### config.mk
export PLATFORM = asap7
export DESIGN_NAME = decryption_regfile_arbiter
export DESIGN_NICKNAME = d
export VERILOG_FILES = /design/src/rtl/decryption_pkg.sv /design/src/rtl/decryption_rr_pick.sv /design/src/rtl/decryption_regfile_arbiter.sv
export SDC_FILE = /design/constraint.sdc
export NUM_CORES = 1
export LEC_CHECK = 0
export BUFFER_PORTS_ARGS = -buffer_cell BUFx2_ASAP7_75t_R
export CAP_MARGIN = 20
export CELL_PAD_IN_SITES_DETAIL_PLACEMENT = 0
export CELL_PAD_IN_SITES_GLOBAL_PLACEMENT = 1
export CORE_UTILIZATION = 33
export CORNER = BC
export DETAILED_ROUTE_END_ITERATION = 10
export GPL_TIMING_DRIVEN = 0
export PLACE_DENSITY = 0.84
export SETUP_SLACK_MARGIN = 15.0
export SYNTH_ARGS = -nofsm -noshare
export SYNTH_HDL_FRONTEND = slang
export SYNTH_SLANG_ARGS = --single-unit
export TNS_END_PERCENT = 30
### constraint.sdc
# times in ps, capacitances in fF
create_clock -name clk -period 160 [get_ports clk]
set_input_delay 32 -clock clk [delete_from_list [all_inputs] [get_ports clk]]
set_output_delay 32 -clock clk [all_outputs]
set_load 2 [all_outputs]
### src/rtl/decryption_pkg.sv
// Shared definitions for the decryption register-file arbiter.
// Contents: arbiter FSM state type, register address map of the
// decryption block, default bus widths and grantee encoding.
package decryption_pkg;

  typedef enum logic [1:0] {
    S_IDLE  = 2'd0,
    S_ISSUE = 2'd1,
    S_WAIT  = 2'd2,
    S_RESP  = 2'd3
  } arb_state_t;

  localparam int unsigned DEFAULT_ADDR_WIDTH = 8;
  localparam int unsigned DEFAULT_REG_WIDTH  = 16;

  localparam logic [7:0] REG_SELECT  = 8'h00;
  localparam logic [7:0] REG_CAESAR  = 8'h10;
  localparam logic [7:0] REG_SCYTALE = 8'h12;
  localparam logic [7:0] REG_ZIGZAG  = 8'h14;

  // Grantee / owner encoding
  localparam logic GRANT_A = 1'b0;
  localparam logic GRANT_B = 1'b1;

endpackage

### src/rtl/decryption_rr_pick.sv
// Two-way round-robin selector.
// Ports:
//   a_req, b_req : pending requests
//   ptr          : last grantee (0 = A, 1 = B)
//   grant        : selected requester (0 = A, 1 = B), meaningful when valid
//   valid        : at least one request pending
module decryption_rr_pick
  import decryption_pkg::*;
(
  input  logic a_req,
  input  logic b_req,
  input  logic ptr,
  output logic grant,
  output logic valid
);

  always_comb begin
    valid = a_req | b_req;
    grant = GRANT_A;
    if (a_req && b_req) begin
      // Tie: the side not served last wins
      grant = ~ptr;
    end else if (b_req) begin
      grant = GRANT_B;
    end
  end

endmodule

### src/rtl/decryption_regfile_arbiter.sv
// Arbitrates two requesters (A, B) onto one shared register-file bus.
// One transaction at a time: IDLE -> ISSUE (one-cycle rf strobe) -> WAIT
// (until rf_done) -> RESP (one-cycle done pulse to the grantee) -> IDLE.
// All outputs are registered.
// Ports:
//   clk, rst                      : clock, synchronous active-high reset
//   a_req/a_we/a_addr/a_wdata     : requester A command (level request)
//   a_rdata/a_done/a_error        : requester A response
//   b_*                           : requester B, same as A
//   rf_addr/rf_wdata/rf_read/rf_write : shared register-file command
//   rf_rdata/rf_done/rf_error     : register-file response
//   busy                          : high outside IDLE
//   owner                         : current or last grantee (0 = A, 1 = B)
// Optional feature: define ARB_TIMEOUT_EN to force an error response after
// timeout_cycles WAIT cycles without rf_done.
module decryption_regfile_arbiter
  import decryption_pkg::*;
#(
  parameter int unsigned addr_width     = DEFAULT_ADDR_WIDTH,
  parameter int unsigned reg_width      = DEFAULT_REG_WIDTH,
  parameter int unsigned timeout_cycles = 15
) (
  input  logic                  clk,
  input  logic                  rst,
  input  logic                  a_req,
  input  logic                  a_we,
  input  logic [addr_width-1:0] a_addr,
  input  logic [reg_width-1:0]  a_wdata,
  output logic [reg_width-1:0]  a_rdata,
  output logic                  a_done,
  output logic                  a_error,
  input  logic                  b_req,
  input  logic                  b_we,
  input  logic [addr_width-1:0] b_addr,
  input  logic [reg_width-1:0]  b_wdata,
  output logic [reg_width-1:0]  b_rdata,
  output logic                  b_done,
  output logic                  b_error,
  output logic [addr_width-1:0] rf_addr,
  output logic [reg_width-1:0]  rf_wdata,
  output logic                  rf_read,
  output logic                  rf_write,
  input  logic [reg_width-1:0]  rf_rdata,
  input  logic                  rf_done,
  input  logic                  rf_error,
  output logic                  busy,
  output logic                  owner
);

  if (timeout_cycles == 0) begin : g_bad_timeout
    $error("timeout_cycles must be at least 1");
  end

  arb_state_t state, state_nx;

  logic                  ptr, ptr_nx;
  logic                  cur_we, cur_we_nx;
  logic                  owner_nx;
  logic [addr_width-1:0] addr_nx;
  logic [reg_width-1:0]  wdata_nx;
  logic                  read_nx, write_nx, busy_nx;
  logic                  a_done_nx, b_done_nx, a_error_nx, b_error_nx;
  logic [reg_width-1:0]  a_rdata_nx, b_rdata_nx;
  logic                  fin, fin_error;
  logic [reg_width-1:0]  fin_rdata;
  logic                  pick_grant, pick_valid;

`ifdef ARB_TIMEOUT_EN
  localparam int unsigned cnt_w = $clog2(timeout_cycles + 1);
  logic [cnt_w-1:0] cnt, cnt_nx;
`endif

  decryption_rr_pick u_pick (
    .a_req (a_req),
    .b_req (b_req),
    .ptr   (ptr),
    .grant (pick_grant),
    .valid (pick_valid)
  );

  // Next-state and next-output logic; the register stage below makes every
  // output take effect in the same cycle as the state it belongs to.
  always_comb begin
    state_nx  = state;
    ptr_nx    = ptr;
    cur_we_nx = cur_we;
    owner_nx  = owner;
    addr_nx   = rf_addr;
    wdata_nx  = rf_wdata;
    read_nx   = 1'b0;
    write_nx  = 1'b0;
    fin       = 1'b0;
    fin_error = 1'b0;
    fin_rdata = '0;
`ifdef ARB_TIMEOUT_EN
    cnt_nx    = cnt;
`endif
    unique case (state)
      S_IDLE: begin
        if (pick_valid) begin
          state_nx = S_ISSUE;
          owner_nx = pick_grant;
          if (pick_grant == GRANT_B) begin
            cur_we_nx = b_we;
            addr_nx   = b_addr;
            wdata_nx  = b_wdata;
          end else begin
            cur_we_nx = a_we;
            addr_nx   = a_addr;
            wdata_nx  = a_wdata;
          end
          read_nx  = ~cur_we_nx;
          write_nx = cur_we_nx;
        end
      end
      S_ISSUE: begin
        state_nx = S_WAIT;
`ifdef ARB_TIMEOUT_EN
        cnt_nx   = '0;
`endif
      end
      S_WAIT: begin
        if (rf_done) begin
          state_nx  = S_RESP;
          fin       = 1'b1;
          fin_rdata = cur_we ? '0 : rf_rdata;
          fin_error = rf_error;
        end
`ifdef ARB_TIMEOUT_EN
        else if (cnt == cnt_w'(timeout_cycles - 1)) begin
          state_nx  = S_RESP;
          fin       = 1'b1;
          fin_error = 1'b1;
        end else begin
          cnt_nx = cnt + cnt_w'(1);
        end
`endif
      end
      S_RESP: begin
        state_nx = S_IDLE;
      end
      default: begin
        state_nx = S_IDLE;
      end
    endcase

    if (fin) begin
      ptr_nx = owner;
    end
    a_done_nx  = fin & (owner == GRANT_A);
    b_done_nx  = fin & (owner == GRANT_B);
    a_error_nx = a_done_nx & fin_error;
    b_error_nx = b_done_nx & fin_error;
    a_rdata_nx = a_done_nx ? fin_rdata : '0;
    b_rdata_nx = b_done_nx ? fin_rdata : '0;
    busy_nx    = (state_nx != S_IDLE);
  end

  always_ff @(posedge clk) begin
    if (rst) begin
      state    <= S_IDLE;
      ptr      <= GRANT_B;
      owner    <= GRANT_B;
      cur_we   <= 1'b0;
      rf_addr  <= '0;
      rf_wdata <= '0;
      rf_read  <= 1'b0;
      rf_write <= 1'b0;
      busy     <= 1'b0;
      a_done   <= 1'b0;
      b_done   <= 1'b0;
      a_error  <= 1'b0;
      b_error  <= 1'b0;
      a_rdata  <= '0;
      b_rdata  <= '0;
`ifdef ARB_TIMEOUT_EN
      cnt      <= '0;
`endif
    end else begin
      state    <= state_nx;
      ptr      <= ptr_nx;
      owner    <= owner_nx;
      cur_we   <= cur_we_nx;
      rf_addr  <= addr_nx;
      rf_wdata <= wdata_nx;
      rf_read  <= read_nx;
      rf_write <= write_nx;
      busy     <= busy_nx;
      a_done   <= a_done_nx;
      b_done   <= b_done_nx;
      a_error  <= a_error_nx;
      b_error  <= b_error_nx;
      a_rdata  <= a_rdata_nx;
      b_rdata  <= b_rdata_nx;
`ifdef ARB_TIMEOUT_EN
      cnt      <= cnt_nx;
`endif
    end
  end

endmodule

==> flow_summary.ini, run 1 <==
[status]
outcome = finished, final reports clean

[finish]
fillCellCount = 620
diodes = 0
utilization = 0.484
area_growth_syn_to_layout_pct = 43.3
instances_no_fill = 571
final_cell_area_sq_um = 57.0
finalNetCount = 558
drive_above_1_share = 0.617

[floorplanning]
io_pins = 136
row_count = 40
die-area_sq_um = 168
start_util = 0.338
die_h_um = 13.0
die_w_um = 13.0
coreArea_sq_um = 118

[critical_path]
worstPathCellList = AND2x2 > OA21x2 > BUFx6f > BUFx6f > OA21x2 > OA21x2
start_kind = register
path_common_cell = OA21x2
regToRegSetupSlack_ps = 6
slowest_stage = DFFHQNx1
end_kind = register
cp.arrival_ps = 192
slowest_delay_ps = 45
path_class = reg2reg
required_ps = 199
crit_fanout = 5

[synth]
yosys.area_share.simple = 0.166
synth-seq-area-share = 0.499
syn-instance-count = 310
ys_seq_elements = 68
syn-cell-area_sq_um = 39.8
syn-num-nets = 382
yosysWarnings = 1
ys_types = 20
synthAdderAreaFrac = 0
synth_xor_area_frac = 0.00403
synth_comb_area_leader = compound AO/OA/AOI/OAI gates
synth_compound_area_frac = 0.205
avgSynthCellArea_sq_um = 0.128

[timing]
setup_viol = 0
max_freq_mhz = 6510
min_period_over_period = 0.960
worst_pin_slew_ps = 39.8
finalHoldViolations = 0
slew_violations = 0
rsz0062_at_grt = yes
finalCriticalPeriod_ps = 154
fin_skew_ps = 2.68
slew_headroom = 0.876

[pwr]
power_leakage_nw = 36.6
irDropWorstVdd_mv = 11.7
fin_total_pwr_w = 0.00184
p_per_area_nw_per_um2 = 32200

[route]
drt-pass1-iter-count = 3
ant_nets = 0
routed-via-count = 3040
wl_per_cell_um = 1.58
wirelength_um = 905
first_iter_violations = 37
drc = 0
routed_via_density = 5.32

[clock_network]
clk_latency_ps = 45
cts.sinks = 68
numCtsBuffers = 9
cts_max_level = 3
cts_tree = done
cts.clk_slew.worst_paths_ps = 17
cts_root_buffer = BUFx4
max-clock-path-buffers = 2

[grt]
grt_pass1_wl_um = 1420
track_usage = 0.0664
grt_max_degree = 12
grt-ovfl-total = 0
grt_pass1_vias = 3120

[placed_design]
io_buffers = 135
hpwl_um = 711
placed_cells = 525
gp_congestion = 0.552
postPlaceCellArea_sq_um = 51.9

[hold_path]
holdCritPathClass = in2reg

[job]
max-cap-violations = 0
power by group:
part / total (W) / switching, W / internal (W) / leakage, nW
logic: 0.000519 / 0.000219 / 0.000301 / 23.7
clock network: 0.000571 / 0.000229 / 0.000341 / 1.86
registers: 0.000748 / 0.0000190 / 0.000729 / 11.0
per-stage QoR:
| stage | setup WS, ps | hold slack, ps | TNS (ps) |
|---|---|---|---|
| floorplan | 5.38 | 31.5 | 0 |
| CTS | 7.17 | 6.67 | 0 |
| global route | 3.08 | 5.60 | 0 |
| detailed placement | -1.73 | 44.5 | -16.5 |
| global placement | -1.22 | 44.4 | -9.38 |
| finish | 6.39 | 7.21 | 0 |
Yosys cell counts, drive strengths merged:
cell,n,share of area
OA21,52,0.13
AND2,29,0.064
NAND2,3,0.0066
OA211,2,0.0059
BUF,19,0.052
DFFHQN,68,0.50
OR3,1,0.0022
AND3,36,0.088
OR2,1,0.0029
INV,68,0.075
NOR2,1,0.0022
XOR2,1,0.0040
AO21,27,0.059
OAI21,2,0.0059
per-layer routing:
metal,vias to the layer above,global-route usage,routed length [um]
M1,1320,-,-
M2,1467,0.134,339
M3,198,0.121,379
M4,55,0.0505,148
M5,0,0.0247,37
M6,0,0,0
M7,-,0,0
critical path, delay by kind of cell (launching register included):
kind	cells	cell delay [ps]
compound gates	3	50
buf+inv	2	30
flops	1	45
simple gates	1	20
what timing repair did:
item / 4_1_cts / 5_1_grt
setup buffers: 9 / 1
endpoints found under the hold margin: 35 / 0
setup endpoints to repair: 55 / 70
gates resized for setup: 7 / 1
cloned: 2 / 0
pin swaps: 1 / 0
hold buffers: 18 / 0
placed cells by master, fill, tap and decap left out:
cell        n
INVx1      67
BUFx12f     3
NOR2x1      1
BUFx2     164
OA21x2     52
AND3x1     19
BUFx6f      9
NAND2x1     3
OAI21x1     2
OA211x2     2
XOR2x2      1
AND3x2     16
INVx2       1
BUFx4f      2
BUFx24      1
BUFx4       9
DFFHQNx1   68
AND3x4      1
AND2x2     29
INVx3       1
AO21x1     27
OR3x1       1
BUFx3       9
OR2x4       1
BUFx12      2
kinds of logic (layout without fill, tap and decap cells):
family	count (synthesis)	after routing
buffers and inverters	87	268
DFF	68	68
AOI/OAI and AO/OA	83	83
xor gates and xnor gates	1	1
and+or+nand+nor	71	71
state kept, by name (all words and copies together) (netlist names):
name      cells
b_done        1
rf_addr       8
rf_write      1
owner         1
busy          1
state         2
b_rdata      16
b_error       1
rf_read       1
rf_wdata     16
cur_we        1
a_error       1
a_done        1
ptr           1
a_rdata      16
worst paths after layout:
kind	cells past startpoint	end	from
setup / recovery	6	rf_wdata[5]	state[1]
hold / removal	3	a_rdata[5]	rf_rdata[5]
setup reg to reg	6	rf_wdata[5]	state[1]
hold reg to reg	3	rf_wdata[13]	rf_wdata[13]
final cells by class:
type / count / area, sq um / share of cell area
clock inverters: 1 / 0.0729 / 0.00128
multi-input cells: 155 / 14.9 / 0.261
repair buffers: 165 / 12.4 / 0.218
well taps: 80 / 2.33 / 0.0409
inverters: 68 / 2.99 / 0.0524
clock buffers: 15 / 2.13 / 0.0373
plain buffers: 19 / 2.33 / 0.0409
flip-flops and latches: 68 / 19.8 / 0.348
Power figures use the tool's default switching activity.
==> run 2, diff against run 1 <==
--- a/config.mk
+++ b/config.mk
@@ -9,6 +9,7 @@
 export CAP_MARGIN = 20
 export CELL_PAD_IN_SITES_DETAIL_PLACEMENT = 0
 export CELL_PAD_IN_SITES_GLOBAL_PLACEMENT = 1
+export CORE_ASPECT_RATIO = 1.75
 export CORE_UTILIZATION = 33
 export CORNER = BC
 export DETAILED_ROUTE_END_ITERATION = 10
==> run 2 against run 1 <==
  * Critical path depth did not move
  * Fmax down 1.6%
  * Core utilization rose by 1.1 points
  * Critical endpoint is now a_rdata[14]
  * Hold slack lost 0.66 ps
  * Combinational power grew 3%
  * Setup slack got worse by 2.5 ps
  * Global-route usage up 0.30 points
  * Critical path type unchanged
  * Final area up 2.6%
  * Register-to-register slack worse by 3 ps
==> flow_summary.ini, run 2 (synthesis gave the netlist of run 1 again) <==
[finish]
area_growth_syn_to_layout_pct = 47.0
utilization = 0.495
top_regs = a_rdata: 16 flops, b_rdata: 16 flops, rf_wdata: 16 flops
fillCellCount = 621
instances_no_fill = 599
drive_above_1_share = 0.621
final_common_cell = BUFx2
finalNetCount = 560
diodes = 0
final_cell_mix = BUFx2, DFFHQNx1, INVx1, OA21x2, BUFx3

[route]
m2Wirelength_um = 312
wl_per_cell_um = 1.56
drc = 0
routed-via-count = 3067
wl_m3_um = 461
ant_nets = 0
wirelength_um = 935
drt-pass1-iter-count = 2
wl_m4_um = 117
first_iter_violations = 39
highest_layer = M5
routed_via_density = 5.12

[critical_path]
slowest_stage = DFFHQNx1
crit_fanout = 7
slowest_delay_ps = 44
r2r_cells = 6
reg2reg_to = a_rdata[14]
start_kind = register
required_ps = 198
end_kind = register
path_class = reg2reg
r2r-start = state[1]
cp.arrival_ps = 194
worstPathCellList = INVx2 > AND3x4 > AND3x1 > BUFx6f > BUFx12f > AND3x2
regToRegSetupSlack_ps = 4

[status]
outcome = finished, final reports clean

[timing]
setup_viol = 0
slew_headroom = 0.872
hold_ws_ps = 6.54
max_freq_mhz = 6400
worst_slack_ps = 3.85
fin_skew_ps = 2.34
finalCriticalPeriod_ps = 156
slew_violations = 0
worst_pin_slew_ps = 41.1
finalHoldViolations = 0
rsz0062_at_grt = yes
min_period_over_period = 0.976

[pwr]
power_leakage_nw = 37.7
p_per_area_nw_per_um2 = 30900
power.switching_w = 0.000469
irDropWorstVdd_mv = 8.49
power_frac_seq = 0.414
swShare = 0.260
power.share.clock = 0.291
p_int_w = 0.00134
combPwrFrac = 0.295

[hold_path]
holdPathStages = 3
holdCritPathClass = in2reg
min_to = a_rdata[4]
min-delay-start = rf_rdata[4]

[placed_design]
io_buffers = 135
dp_slack_ps = -3.12
placed_cells = 551
hpwl_um = 750
gp_congestion = 0.546

[clock_network]
cts_max_level = 3
cts_root_buffer = BUFx4
max-clock-path-buffers = 2
numCtsBuffers = 9
cts.sinks = 68
clk_latency_ps = 45
cts.clk_slew.worst_paths_ps = 17
cts_tree = done

[grt]
grt_pass1_wl_um = 1480
track_usage = 0.0693
grt-ovfl-total = 0
grt_pass1_vias = 3127
grt_max_degree = 12

[floorplanning]
row_count = 53
die_h_um = 16.5
io_pins = 136
coreArea_sq_um = 118
start_util = 0.336
die-area_sq_um = 170
die_w_um = 10.3

[job]
max-cap-violations = 0
[run 2: changes by cell type in the layout (fill, tap and decap cells not counted)]
cell / before / now
AND2x2: 29 / 27
AND2x4: 0 / 2
AND3x2: 16 / 15
AND3x4: 1 / 2
BUFx12: 2 / 1
BUFx2: 164 / 144
BUFx3: 9 / 28
BUFx6f: 9 / 12
INVx1: 67 / 66
INVx2: 1 / 2
INVx3: 1 / 2
[run 2: how the worst max path moves through the flow]
stage	start	to	slack (ps)	cells after the start
detailed placement	state[1]	b_rdata[12]	-3	6
global placement	state[1]	b_rdata[12]	-2	6
CTS	state[1]	a_rdata[2]	4	6
floorplan	state[1]	b_rdata[10]	5	6
finish	state[1]	a_rdata[14]	4	6
global route	state[1]	a_rdata[14]	-0.6	6
[run 2: area by class of cell]
class | count | area (sq um) | area share
Buffer | 19 | 2.45 | 0.0419
Clock buffer | 14 | 1.85 | 0.0317
Clock inverter | 2 | 0.146 | 0.00249
Inverter | 68 | 3.00 | 0.0514
Multi-Input combinational cell | 155 | 15.1 | 0.258
Sequential cell | 68 | 19.8 | 0.339
Tap cell | 106 | 3.09 | 0.0529
Timing Repair Buffer | 167 | 13.0 | 0.222
[run 2: worst max-delay path, delay by kind of cell (launching register included)]
kind	cells	cell delay (ps)
buffers and inverters	3	38
DFF	1	44
and+or+nand+nor	3	61
[run 2: metrics by stage]
step / cell area [sq um] / setup TNS (ps) / total power [W]
4_1_cts: 57.3 / 0 / 0.00178
2_1_floorplan: 39.8 / 0 / 0.00110
6_report: 58.5 / 0 / 0.00181
3_3_place_gp: 52.7 / -28.5 / 0.00123
5_1_grt: 58.5 / -1.48 / 0.00186
3_5_place_dp: 52.7 / -55.4 / 0.00123
[run 2: repair_timing]
item,4_1_cts,5_1_grt
setup buffers,8,4
gates resized for setup,6,34
pin swaps,9,31
endpoints found under the hold margin,35,0
setup endpoints to repair,55,78
hold buffers,18,0
gates cloned,2,0
[run 2: routing by layer]
layer | vias up | GRT usage
M4 | 44 | 0.0413
M6 | 0 | 0
M5 | 0 | 0.0295
M7 | - | 0
M3 | 213 | 0.151
M1 | 1324 | -
M2 | 1486 | 0.117
[run 2: power groups by stage]
stage / sequential [W] / combinational, W / clock (W)
floorplan: 0.000771 / 0.000333 / 0
global placement: 0.000773 / 0.000457 / 0
detailed placement: 0.000773 / 0.000460 / 0
CTS: 0.000749 / 0.000502 / 0.000533
global route: 0.000751 / 0.000559 / 0.000550
finish: 0.000749 / 0.000533 / 0.000526
